--- config.mk ---
export PLATFORM = ihp-sg13g2
export DESIGN_NAME = pipe_hazard_ctrl_flat
export DESIGN_NICKNAME = d
export VERILOG_FILES = /design/src/rtl/pipe_hazard_ctrl_pkg.sv /design/src/rtl/pipe_hazard_ctrl_if.sv /design/src/rtl/pipe_hazard_ctrl_scoreboard.sv /design/src/rtl/pipe_hazard_ctrl.sv /design/src/flat_wrapper.sv
export SDC_FILE = /design/constraint.sdc
export NUM_CORES = 1
export LEC_CHECK = 0
export ABC_AREA = 1
export BUFFER_PORTS_ARGS = -buffer_cell sg13g2_buf_2
export CELL_PAD_IN_SITES_DETAIL_PLACEMENT = 0
export CELL_PAD_IN_SITES_GLOBAL_PLACEMENT = 1
export CORE_ASPECT_RATIO = 0.9
export CORE_MARGIN = 20
export CORE_UTILIZATION = 35
export DETAILED_ROUTE_END_ITERATION = 8
export PLACE_DENSITY = 0.79
export SLEW_MARGIN = 10
export SYNTH_ARGS = -nofsm -noshare
export SYNTH_HDL_FRONTEND = slang
export SYNTH_SLANG_ARGS = --single-unit
--- constraint.sdc ---
create_clock -name clk -period 0.84 [get_ports clk]
set_input_delay 0.168 -clock clk [delete_from_list [all_inputs] [get_ports clk]]
set_output_delay 0.168 -clock clk [all_outputs]
set_load 0.02 [all_outputs]
--- src/rtl/pipe_hazard_ctrl_pkg.sv ---
// Shared types for the pipeline hazard controller: forwarding selects,
// controller states, scoreboard entry layout and the producer/consumer
// match helper used by the scoreboard.
package pipe_ctrl_pkg;

  localparam int REG_W = 4;

  typedef logic [REG_W-1:0] reg_t;

  typedef enum logic [1:0] {
    FWD_NONE  = 2'b00,
    FWD_EXMEM = 2'b01,
    FWD_MEMWB = 2'b10
  } fwd_sel_t;

  typedef enum logic [1:0] {
    RUN,
    LDSTALL,
    HALT_DRAIN,
    HALTED
  } state_t;

  typedef struct packed {
    logic valid;
    reg_t rd;
    logic regwrite;
    logic memread;
  } sb_entry_t;

  // An in-flight instruction produces a value a source needs. R0 is
  // hard-wired to zero, so it never counts as a dependency.
  function automatic logic sb_match(sb_entry_t e, reg_t src);
    return e.valid & e.regwrite & (e.rd == src) & (src != '0);
  endfunction

  // The younger producer (MEM stage) holds the newer value, so it wins.
  function automatic fwd_sel_t fwd_pick(logic mem_hit, logic wb_hit);
    if (mem_hit) return FWD_EXMEM;
    if (wb_hit)  return FWD_MEMWB;
    return FWD_NONE;
  endfunction

endpackage

--- src/rtl/pipe_hazard_ctrl_if.sv ---
// Bundle between the pipeline datapath and the hazard controller.
// master = datapath side (drives ID/EX status), slave = controller.
interface pipe_hazard_ctrl_if;
  import pipe_ctrl_pkg::*;

  logic     id_valid;
  reg_t     id_rs;
  reg_t     id_rt;
  logic     id_rs_used;
  logic     id_rt_used;
  reg_t     id_rd;
  logic     id_regwrite;
  logic     id_memread;
  logic     id_hlt;
  logic     ex_branch_taken;

  logic     stall_if;
  logic     stall_id;
  logic     flush_id;
  logic     flush_ex;
  fwd_sel_t fwd_a_sel;
  fwd_sel_t fwd_b_sel;
  logic     halted;

  modport master (
    output id_valid, id_rs, id_rt, id_rs_used, id_rt_used, id_rd,
           id_regwrite, id_memread, id_hlt, ex_branch_taken,
    input  stall_if, stall_id, flush_id, flush_ex, fwd_a_sel, fwd_b_sel,
           halted
  );

  modport slave (
    input  id_valid, id_rs, id_rt, id_rs_used, id_rt_used, id_rd,
           id_regwrite, id_memread, id_hlt, ex_branch_taken,
    output stall_if, stall_id, flush_id, flush_ex, fwd_a_sel, fwd_b_sel,
           halted
  );

endinterface

--- src/rtl/pipe_hazard_ctrl_scoreboard.sv ---
// hazard_scoreboard: shadows the EX, MEM and WB pipeline registers with
// just the destination information needed for hazard detection, and
// derives the stall request and forwarding selects from it.
// Build option PIPE_FWD_EN: enables forwarding (only load-use stalls);
// without it every EX/MEM producer stalls ID and forwarding stays off.
module hazard_scoreboard
  import pipe_ctrl_pkg::*;
(
  input  logic      clk,
  input  logic      rst_n,
  input  sb_entry_t id_entry_i,
  input  reg_t      id_rs_i,
  input  reg_t      id_rt_i,
  input  logic      id_rs_need_i,
  input  logic      id_rt_need_i,
  input  logic      bubble_i,
  output logic      hazard_o,
  output fwd_sel_t  fwd_a_sel_o,
  output fwd_sel_t  fwd_b_sel_o
);

  sb_entry_t ex_q, ex_d, mem_q;

  // A stalled or flushed ID instruction must not enter EX, so it becomes a bubble
  always_comb begin
    ex_d = id_entry_i;
    if (bubble_i) ex_d.valid = 1'b0;
  end

  // Shift the destination shadow down the pipeline every cycle
  always_ff @(posedge clk or negedge rst_n) begin
    if (!rst_n) begin
      ex_q  <= '0;
      mem_q <= '0;
    end else begin
      ex_q  <= ex_d;
      mem_q <= ex_q;
    end
  end

`ifdef PIPE_FWD_EN
  sb_entry_t wb_q;
  reg_t      ex_rs_q, ex_rt_q;

  // WB shadow and EX source specifiers are only needed to steer forwarding
  always_ff @(posedge clk or negedge rst_n) begin
    if (!rst_n) begin
      wb_q    <= '0;
      ex_rs_q <= '0;
      ex_rt_q <= '0;
    end else begin
      wb_q    <= mem_q;
      ex_rs_q <= id_rs_i;
      ex_rt_q <= id_rt_i;
    end
  end

  // Only a load in EX cannot be forwarded in time for the ID consumer
  always_comb begin
    hazard_o = ex_q.memread &
               ((id_rs_need_i & sb_match(ex_q, id_rs_i)) |
                (id_rt_need_i & sb_match(ex_q, id_rt_i)));
  end

  // Pick the newest producer of each EX operand
  always_comb begin
    fwd_a_sel_o = fwd_pick(sb_match(mem_q, ex_rs_q), sb_match(wb_q, ex_rs_q));
    fwd_b_sel_o = fwd_pick(sb_match(mem_q, ex_rt_q), sb_match(wb_q, ex_rt_q));
  end
`else
  // Without forwarding any EX or MEM producer must retire before ID reads;
  // a WB producer is fine because the register file writes first half-cycle
  always_comb begin
    hazard_o = (id_rs_need_i & (sb_match(ex_q, id_rs_i) | sb_match(mem_q, id_rs_i))) |
               (id_rt_need_i & (sb_match(ex_q, id_rt_i) | sb_match(mem_q, id_rt_i)));
  end

  assign fwd_a_sel_o = FWD_NONE;
  assign fwd_b_sel_o = FWD_NONE;
`endif

endmodule

--- src/rtl/pipe_hazard_ctrl.sv ---
// pipe_hazard_ctrl: hazard controller for the 5-stage pipeline. Owns the
// RUN/LDSTALL/HALT_DRAIN/HALTED sequencing and decodes stall, flush and
// halt outputs; dependency tracking lives in hazard_scoreboard.
// Build option PIPE_FWD_EN selects forwarding vs. stall-only operation.
module pipe_hazard_ctrl
  import pipe_ctrl_pkg::*;
#(
  parameter int DRAIN_CYC = 3
) (
  input  logic              clk,
  input  logic              rst_n,
  pipe_hazard_ctrl_if.slave bus
);

  localparam int               CNT_W    = (DRAIN_CYC > 1) ? $clog2(DRAIN_CYC) : 1;
  localparam logic [CNT_W-1:0] CNT_LOAD = CNT_W'(DRAIN_CYC - 1);

  state_t           state_q, state_d;
  logic [CNT_W-1:0] cnt_q, cnt_d;
  sb_entry_t        id_entry;
  logic             hazard;
  logic             bubble;
  logic             stall_if;
  logic             stall_id;
  logic             flush;
  logic             halted;
  fwd_sel_t         fwd_a;
  fwd_sel_t         fwd_b;

  assign id_entry = '{valid:    bus.id_valid,
                      rd:       bus.id_rd,
                      regwrite: bus.id_regwrite,
                      memread:  bus.id_memread};

  assign bubble = stall_id | flush;

  hazard_scoreboard u_sb (
    .clk          (clk),
    .rst_n        (rst_n),
    .id_entry_i   (id_entry),
    .id_rs_i      (bus.id_rs),
    .id_rt_i      (bus.id_rt),
    .id_rs_need_i (bus.id_valid & bus.id_rs_used),
    .id_rt_need_i (bus.id_valid & bus.id_rt_used),
    .bubble_i     (bubble),
    .hazard_o     (hazard),
    .fwd_a_sel_o  (fwd_a),
    .fwd_b_sel_o  (fwd_b)
  );

  // Controller state and drain counter
  always_ff @(posedge clk or negedge rst_n) begin
    if (!rst_n) begin
      state_q <= RUN;
      cnt_q   <= '0;
    end else begin
      state_q <= state_d;
      cnt_q   <= cnt_d;
    end
  end

  // Next state and output decode; a taken branch overrides any stall
  always_comb begin
    state_d  = state_q;
    cnt_d    = cnt_q;
    stall_if = 1'b0;
    stall_id = 1'b0;
    flush    = 1'b0;
    halted   = 1'b0;
    case (state_q)
      RUN, LDSTALL: begin
        if (bus.ex_branch_taken) begin
          flush   = 1'b1;
          state_d = RUN;
        end else if (hazard) begin
          stall_if = 1'b1;
          stall_id = 1'b1;
          state_d  = LDSTALL;
        end else begin
          state_d = RUN;
          if (state_q == RUN && bus.id_valid && bus.id_hlt) begin
            state_d = HALT_DRAIN;
            cnt_d   = CNT_LOAD;
          end
        end
      end
      HALT_DRAIN: begin
        if (bus.ex_branch_taken) begin
          flush   = 1'b1;
          state_d = RUN;
        end else begin
          stall_if = 1'b1;
          if (cnt_q == '0) state_d = HALTED;
          else             cnt_d   = cnt_q - 1'b1;
        end
      end
      HALTED: begin
        stall_if = 1'b1;
        stall_id = 1'b1;
        halted   = 1'b1;
      end
      default: state_d = RUN;
    endcase
  end

  assign bus.stall_if  = stall_if;
  assign bus.stall_id  = stall_id;
  assign bus.flush_id  = flush;
  assign bus.flush_ex  = flush;
  assign bus.fwd_a_sel = fwd_a;
  assign bus.fwd_b_sel = fwd_b;
  assign bus.halted    = halted;

endmodule

--- src/flat_wrapper.sv ---
// flat-port wrapper written by rule: the top's interface ports become plain ports
module pipe_hazard_ctrl_flat import pipe_ctrl_pkg::*;
#(
  parameter int DRAIN_CYC = 3
)
  (clk, rst_n, bus_id_valid, bus_id_rs, bus_id_rt, bus_id_rs_used, bus_id_rt_used, bus_id_rd, bus_id_regwrite, bus_id_memread, bus_id_hlt, bus_ex_branch_taken, bus_stall_if, bus_stall_id, bus_flush_id, bus_flush_ex, bus_fwd_a_sel, bus_fwd_b_sel, bus_halted);
  pipe_hazard_ctrl_if bus_i ();
  input  logic clk;
  input  logic rst_n;
  input wire logic [$bits(bus_i.id_valid)-1:0] bus_id_valid;
  input wire logic [$bits(bus_i.id_rs)-1:0] bus_id_rs;
  input wire logic [$bits(bus_i.id_rt)-1:0] bus_id_rt;
  input wire logic [$bits(bus_i.id_rs_used)-1:0] bus_id_rs_used;
  input wire logic [$bits(bus_i.id_rt_used)-1:0] bus_id_rt_used;
  input wire logic [$bits(bus_i.id_rd)-1:0] bus_id_rd;
  input wire logic [$bits(bus_i.id_regwrite)-1:0] bus_id_regwrite;
  input wire logic [$bits(bus_i.id_memread)-1:0] bus_id_memread;
  input wire logic [$bits(bus_i.id_hlt)-1:0] bus_id_hlt;
  input wire logic [$bits(bus_i.ex_branch_taken)-1:0] bus_ex_branch_taken;
  output wire logic [$bits(bus_i.stall_if)-1:0] bus_stall_if;
  output wire logic [$bits(bus_i.stall_id)-1:0] bus_stall_id;
  output wire logic [$bits(bus_i.flush_id)-1:0] bus_flush_id;
  output wire logic [$bits(bus_i.flush_ex)-1:0] bus_flush_ex;
  output wire logic [$bits(bus_i.fwd_a_sel)-1:0] bus_fwd_a_sel;
  output wire logic [$bits(bus_i.fwd_b_sel)-1:0] bus_fwd_b_sel;
  output wire logic [$bits(bus_i.halted)-1:0] bus_halted;
  assign bus_i.id_valid = bus_id_valid;
  assign bus_i.id_rs = bus_id_rs;
  assign bus_i.id_rt = bus_id_rt;
  assign bus_i.id_rs_used = bus_id_rs_used;
  assign bus_i.id_rt_used = bus_id_rt_used;
  assign bus_i.id_rd = bus_id_rd;
  assign bus_i.id_regwrite = bus_id_regwrite;
  assign bus_i.id_memread = bus_id_memread;
  assign bus_i.id_hlt = bus_id_hlt;
  assign bus_i.ex_branch_taken = bus_ex_branch_taken;
  assign bus_stall_if = bus_i.stall_if;
  assign bus_stall_id = bus_i.stall_id;
  assign bus_flush_id = bus_i.flush_id;
  assign bus_flush_ex = bus_i.flush_ex;
  assign bus_fwd_a_sel = bus_i.fwd_a_sel;
  assign bus_fwd_b_sel = bus_i.fwd_b_sel;
  assign bus_halted = bus_i.halted;
  pipe_hazard_ctrl #(.DRAIN_CYC(DRAIN_CYC)) u_core (.clk(clk), .rst_n(rst_n), .bus(bus_i));
endmodule
# After elaboration in Yosys (flattened, before gate mapping)
# Cells that the tools add are included.
[word_totals]
reg_bits = 16
output_inout_bits = 9
[op_classes]
n_addsub = 1
n_eq_ne = 13
n_mux = 21
n_bitwise = 18
reduce_logical = 11
[op_table]
columns = ["operator", "count"]
rows = [
  ["$mux 2", 10],
  ["$eq 4x4->1", 4],
  ["$and 1x1->1", 14],
  ["$ne 2x2->1 const B", 4],
  ["$pmux 2 s2", 2],
  ["$reduce_bool 4->1", 2],
  ["$mux 1", 7],
  ["$reduce_and 6->1", 1],
  ["$eq 2x2->1 const B", 2],
  ["$logic_not 2->1", 2],
  ["$or 1x1->1", 4],
  ["$ne 3x2->1 const B", 1],
  ["$pmux 1 s3", 1],
  ["$reduce_or 3->1", 1],
  ["$eq 2x1->1 const B", 1],
  ["$logic_and 1x1->1", 2],
  ["$ne 2x1->1 const B", 1],
  ["$pmux 1 s2", 1],
  ["$reduce_and 2->1", 1],
  ["$reduce_bool 2->1", 1],
  ["$reduce_or 2->1", 1],
  ["$sub 2x1->2 const B", 1],
]

# Longest topological paths before layout
# Gate-level depths: netlist of the first run.
[depth]
depth_word = 11
depth_mapped = 13
depth_no_buf = 13

# Modules after synthesis
# Synthesis of the first run repeated with hierarchy kept, for this count alone.
[hier_totals]
hier_cells = 115
hier_area_um2 = 1647.5
[modules_own_cells]
columns = ["mod", "instances", "cells_each", "area_per_inst_um2", "seq_area_each_um2"]
rows = [
  ["hazard_scoreboard", 1, 72, 1144.9, 587.9],
  ["pipe_hazard_ctrl", 1, 43, 502.6, 196.0],
]

# Worst setup path before layout of the first run
# No wires, ideal clock.
[synth_timing]
kind = "reg2out"
from = "reg u_core.u_sb.mem_q[4] (netlist bit)"
to = "out bus_stall_if"
arrival_time_ns = 0.781
required_ns = 0.672
setup_slack_ns = -0.109
path_stages_with_launch = 10
cell_sequence = "dfrbpq_1 xnor2_1 nand2_1 nor2b_2 nand2_2 nand2_2 nand2_2 nand2_1 nand3_1 nand3_1"
[synth_between]
elab_chain_cells = 9
word_cells_on_any_way = 14
classes_between = "eq/ne: 2; mux: 3; bitwise: 9"
[synth_rtl]
columns = ["item", "line_no", "text"]
rows = [
  ["start, declared", "pipe_hazard_ctrl_scoreboard.sv:22", "sb_entry_t ex_q, ex_d, mem_q;"],
  ["start signal, assigned", "pipe_hazard_ctrl_scoreboard.sv:37", "mem_q <= ex_q;"],
  ["$eq 4x4->1", "pipe_hazard_ctrl_pkg.sv:33", "return e.valid & e.regwrite & (e.rd == src) & (src != '0);"],
  ["$and 1x1->1 (2 in series)", "pipe_hazard_ctrl_pkg.sv:33", ""],
  ["$or 1x1->1 (on tied branches)", "pipe_hazard_ctrl_scoreboard.sv:74, pipe_hazard_ctrl_scoreboard.sv:75", ""],
  ["$and 1x1->1 (on tied branches)", "pipe_hazard_ctrl_scoreboard.sv:74, pipe_hazard_ctrl_scoreboard.sv:75", ""],
  ["$or 1x1->1 *", "pipe_hazard_ctrl_scoreboard.sv:74", "hazard_o = (id_rs_need_i & (sb_match(ex_q, id_rs_i) | sb_match(mem_q, id_rs_i))) |"],
  ["$mux 1 *", "pipe_hazard_ctrl.sv:75", "end else if (hazard) begin"],
  ["$mux 1 *", "pipe_hazard_ctrl.sv:72", "if (bus.ex_branch_taken) begin"],
  ["$pmux 1 s3 *", "pipe_hazard_ctrl.sv:70", "case (state_q)"],
  ["end, declared", "flat_wrapper.sv:20", "output wire logic [$bits(bus_i.stall_if)-1:0] bus_stall_if;"],
]
# Every way passes the cells marked *; elsewhere a longest branch is shown, timed or not.

# Final worst setup path of the first run
# Same ends and word-level chain as after synthesis.

==> results of run 1 <==
[cells by family after synthesis]
kind of cell           synth area share
XOR/XNOR                        0.08658
buffers and inverters           0.07035
AO/OA/AOI/OAI                   0.03788
flip-flops                       0.4675
AND/OR/NAND/NOR                  0.3333
other                          0.004329
[critical path, stage by stage (launching register included)]
cell and delay [ns]:
dfrbpq_2 0.20, inv_4 0.03, nand2_2 0.03, nand2_2 0.05, nor2_2 0.05, nand3_1 0.09
nand2_1 0.06, nand2_2 0.06, nand2_2 0.04, nand3_1 0.14, nand3_1 0.07, buf_2 0.11
[layout by cell type, fill, tap and decap left out, drive strengths merged]
cell type / synthesis / layout
tielo: 1 / 4
xnor2: 3 / 3
nor2b: 2 / 2
buf: 5 / 56
nand2: 27 / 27
inv: 14 / 14
o21ai: 2 / 2
nor3: 6 / 6
nor4: 2 / 2
xor2: 7 / 7
a21oi: 5 / 5
nor2: 18 / 18
dfrbpq: 16 / 16
nand2b: 1 / 1
nand3: 7 / 7
[power groups by stage]
stage	registers, mW	logic, mW	clock network, mW
6_report	1.20	0.535	0.437
5_1_grt	1.21	0.586	0.483
4_1_cts	1.20	0.499	0.444
3_5_place_dp	1.21	0.429	0
3_3_place_gp	1.20	0.426	0
2_1_floorplan	1.20	0.256	0
[final cells by class]
type                            count  share of cell area
Clock buffer                        8             0.04085
Inverter                           14             0.04085
Multi-Input combinational cell     80              0.3551
Sequential cell                    16              0.3449
Tie cell                            4             0.01257
Timing Repair Buffer               48              0.2058
[what timing repair did]
action	4_1_cts	5_1_grt
endpoints found under the setup margin	10	10
pin swaps	7	9
resized for setup	15	7
hold buffers	0	0
setup buffers	9	3
[flip-flops by register name (all words and copies together) (netlist names)]
signal             count
u_core.state_q         2
u_core.u_sb.ex_q       6
u_core.cnt_q           2
u_core.u_sb.mem_q      6
[through the flow]
| step | total power [mW] | std cells | utilization |
|---|---|---|---|
| 6_report | 2.173 | 170 | 0.5269 |
| 5_1_grt | 2.278 | 170 | 0.5269 |
| 4_1_cts | 2.142 | 171 | 0.5199 |
| 3_5_place_dp | 1.636 | 155 | 0.4648 |
| 3_3_place_gp | 1.626 | 155 | 0.4648 |
| 2_1_floorplan | 1.454 | 119 | - |
[how the worst max path moves through the flow]
stage	startpoint	end	slack, ns
after floorplan	u_core.u_sb.ex_q[5]	bus_stall_if	-0.09
after global placement	bus_id_rt[3]	bus_stall_if	-0.27
after detailed placement	bus_id_rt[1]	bus_stall_if	-0.28
after CTS	u_core.u_sb.mem_q[4]	bus_stall_if	-0.41
after global routing	u_core.u_sb.mem_q[6]	bus_stall_if	-0.54
final	u_core.u_sb.mem_q[4]	bus_stall_if	-0.45
[layer usage]
metal,track usage,share of wire
Metal2,0.1235,0.58
Metal3,0.06470,0.40
Metal4,0,0.024
Metal5,0,0
==> qor.csv, run 1 <==
metric,value,unit
Synth area leaders,"dfrbpq_1 (47%), nand2_1 (7.4%), nand2_2 (6.5%)",
Flop pwr share,0.553,
Core Area,4384,µm²
routed length per instance,20.52,µm
Die H,105.7,µm
multi-input logic area,820.1,µm²
final setup vio count,10,
"FF+latch count, synth",16,
first-pass GRT wire length,5644,µm
CTS H-tree depth,2,
clock network power share,0.201,
worst hold margin,0.07168,ns
period utilization,1.532,
critical path peak fanout,2,
Max Clk Rate,0.7772,GHz
CTS sink cnt,16,
final instance area,2310,µm²
status,"complete, but fails checks",
post-layout min period,1.287,ns
insertion delay to the later sink of the worst-skew pair,0.18,ns
Die ar.,11930,µm²
GPL Wtd Cong,0.4721,
clock tree buffer depth,2,
TritonCTS clock tree,built,
nets,190,
Worst EP arrival,1.12,ns
Max-Cap Viols,0,
IO Pins,30,
Synth Instances,116,
max-fanout violation count,0,
cell area power density,940.8,nW/µm²
storage element area,796.5,µm²
CP Class,register to output port,
final hold violations,0,
FP Rows,16,
CTS root buf,buf_4,
largest net degree at the start of global routing,9,
cell-internal power,1.667,mW
Setup TNS,-2.102,ns
distinct cell type count of the synthesized netlist,20,
"Seq/Total Area, Yosys",0.4675,
Worst Hold End,u_core.u_sb.ex_q[3],
Detail Route Antenna Nets,0,
Synth Flop Type,dfrbpq_1,
PortBufs,24,
layout cell share with drive strength beyond 1,0.4235,
Hold Crit Depth,1,
DRT Metal2 WL,2019,µm
Hold WC Path Type,primary input to register,
CTS buffer count,5,
highest ir drop seen on vdd,15.57,mV
vias after detailed routing,864,
Mapped Area,1677,µm²
syn_area_per_cell,14.45,µm²
RR Startpoint,u_core.u_sb.mem_q[4],
cell with the most instances after synthesis,nand2_1,
final count of pins violating max slew,0,
vias per cell,5.082,
Lkg Pwr,142.2,nW
Hold Path Origin,bus_id_rd[1],
DIE WIDTH,113.0,µm
Least-Margin Pin Slew,0.2187,ns
worst r2r dst,u_core.u_sb.ex_q[6],
synth cell count leaders,"nand2_1 (17), dfrbpq_1 (16), nor2_1 (15)",
Filler cells,266,
# diodes,0,
Tapcells,0,
Comb power frac,0.246,
R2R setup slack,-0.24,ns
synth warn,1,
vias in the first global route,948,
GRT Overall Usage,0.04511,
Worst Setup Start Kind,register,
DR pass1 iterations,4,
gr ovfl total,0,
Clock Skew,0.005246,ns
DP Area,2038,µm²
"Reg clk slew, reported paths",0.03,ns
HPWL Detailed,2671,µm
final worst slack,-0.4467,ns
Layout area overhead,37.77,%
WL Metal4,83,µm
initial core utilization,0.3825,
failing checks,setup timing,
DR iter-0 viols,39,
DRC,0,
dominant cell type by area after synthesis,dfrbpq_1,
critical path endpoint category,output port,
DR WL Metal3,1386,µm
Slew HR,0.9128,
Net Sw Frac,0.2329,
RSZ-0062 raised after global routing,yes,
NetSw,0.5061,mW
initial antenna violation count,0,
R2R depth,12,
dpl ws,-0.2847,ns
Critical Path RT,0.67,ns
share of the synthesized area in the top cell type,0.4675,
WL final,3488,µm
Power figures use the tool's default switching activity.
==> run 2, diff against run 1 <==
--- a/config.mk
+++ b/config.mk
@@ -7,13 +7,14 @@
 export LEC_CHECK = 0
 export ABC_AREA = 1
 export BUFFER_PORTS_ARGS = -buffer_cell sg13g2_buf_2
+export CAP_MARGIN = 5
 export CELL_PAD_IN_SITES_DETAIL_PLACEMENT = 0
 export CELL_PAD_IN_SITES_GLOBAL_PLACEMENT = 1
 export CORE_ASPECT_RATIO = 0.9
 export CORE_MARGIN = 20
-export CORE_UTILIZATION = 35
+export CORE_UTILIZATION = 39
 export DETAILED_ROUTE_END_ITERATION = 8
-export PLACE_DENSITY = 0.79
+export PLACE_DENSITY = 0.83
 export SLEW_MARGIN = 10
 export SYNTH_ARGS = -nofsm -noshare
 export SYNTH_HDL_FRONTEND = slang
==> constraint.sdc (replaced) <==
create_clock -name clk -period 1.3 [get_ports clk]
set_input_delay 0.26 -clock clk [delete_from_list [all_inputs] [get_ports clk]]
set_output_delay 0.26 -clock clk [all_outputs]
set_load 0.02 [all_outputs]
==> qor.csv, run 2 (synthesized netlist as in run 1, its figures left out) <==
metric,value,unit
"most common cell after layout, fill and taps aside",buf_2,
initial antenna violation count,0,
Layout area overhead,26.08,%
DIE WIDTH,109.1,µm
Slew HR,0.9238,
status,"complete, but fails checks",
critical path endpoint category,output port,
largest net degree at the start of global routing,9,
GPL Wtd Cong,0.5095,
insertion delay to the later sink of the worst-skew pair,0.18,ns
Worst EP arrival,1.12,ns
vias per cell,5.038,
critical path peak fanout,2,
worst hold margin,0.1625,ns
cell area power density,578.1,nW/µm²
post-layout min period,1.382,ns
Tapcells,0,
"Reg clk slew, reported paths",0.05,ns
failing checks,setup timing,
PortBufs,24,
Die H,102.2,µm
final setup vio count,2,
CTS H-tree depth,2,
final worst slack,-0.08173,ns
highest ir drop seen on vdd,6.912,mV
CTS sink cnt,16,
Max Clk Rate,0.7237,GHz
layout cell share with drive strength beyond 1,0.4151,
first-pass GRT wire length,5126,µm
Detail Route Antenna Nets,0,
GRT Overall Usage,0.04235,
final count of pins violating max slew,0,
total power,1.222,mW
DRC,0,
dpl ws,-0.03235,ns
nets,182,
HPWL Detailed,2576,µm
IO Pins,30,
WL final,3216,µm
Hold Path Origin,bus_id_regwrite,
Top Registers,"u_core.u_sb.ex_q x6, u_core.u_sb.mem_q x6",
vias in the first global route,830,
CP Class,register to output port,
initial core utilization,0.4308,
FP Rows,15,
Die ar.,11150,µm²
DR pass1 iterations,4,
Filler cells,222,
Hold WC Path Type,primary input to register,
max-fanout violation count,0,
gr ovfl total,0,
final hold violations,0,
Least-Margin Pin Slew,0.1910,ns
CTS root buf,buf_2,
period utilization,1.063,
Critical Path RT,1.04,ns
CTS buffer count,5,
final core occ,0.5431,
DR iter-0 viols,54,
clock tree buffer depth,2,
Clock Skew,0.005207,ns
final instance area,2114,µm²
RR Startpoint,u_core.u_sb.mem_q[5],
routed length per instance,20.23,µm
Max-Cap Viols,0,
Core Area,3892,µm²
Critical Path Start,u_core.u_sb.mem_q[2],
Lkg Pwr,122.5,nW
# diodes,0,
vias after detailed routing,801,
most frequent cells in the layout,"buf_2 (28), nand2_2 (17), buf_1 (16)",
RSZ-0062 raised after global routing,yes,
TritonCTS clock tree,built,
DP Area,1909,µm²
Worst Setup Start Kind,register,
run 2: final cells by class:
class / instances / area, µm² / share of cell area
clock buffer: 5 / 45.36 / 0.02146
inverter: 14 / 88.91 / 0.04206
multi-input combinational: 80 / 803.8 / 0.3803
sequential: 16 / 798.3 / 0.3777
tie: 4 / 29.03 / 0.01373
timing repair buffer: 40 / 348.4 / 0.1648
run 2: layer usage:
layer | GRT usage | vias up | wire length [µm] | share of wire
Metal5 | 0 | - | 4 | 0.0012
Metal4 | 0 | 2 | 19 | 0.0059
Metal3 | 0.06202 | 13 | 1285 | 0.40
Metal2 | 0.1141 | 335 | 1906 | 0.59
Metal1 | - | 451 | - | -
run 2: where the power goes:
group / internal, mW / switching [mW] / total [mW]
combinational: 0.115 / 0.158 / 0.272
sequential: 0.747 / 0.0330 / 0.780
clock: 0.0757 / 0.0944 / 0.170
run 2: through the flow:
step,cells,setup TNS (ns)
floorplan,119,0
global placement,142,0
detailed placement,142,-0.03725
CTS,160,-0.1956
global route,159,-0.3319
finish,159,-0.1327
run 2: path summary, 6_finish.rpt:
kind | to | slack [ns] | cells past startpoint
max | bus_stall_if | -0.08 | 12
min | u_core.u_sb.ex_q[1] | 0.16 | 1
max reg2reg | u_core.state_q[1] | 0.11 | 11
min reg2reg | u_core.u_sb.mem_q[1] | 0.22 | 0
max in group asynchronous | u_core.u_sb.mem_q[2] | 0.76 | 2
min in group asynchronous | u_core.cnt_q[0] | 0.28 | 1
run 2: critical path, stage by stage, from the launching register on:
cell,delay [ns]
dfrbpq_2,0.20
buf_1,0.08
nor2_2,0.04
nor2_2,0.06
nand2_2,0.05
nor2b_2,0.06
nand2_2,0.05
nand2_2,0.04
nand2_2,0.05
nand2_2,0.05
nand3_1,0.10
nand3_1,0.06
buf_2,0.11
run 2: repair_timing:
| item | CTS | global route |
|---|---|---|
| hold buffers | 0 | 0 |
| setup buffers | 13 | 7 |
| resized for setup | 13 | 8 |
| endpoints found under the setup margin | 2 | 6 |
| pin swaps | 4 | 8 |
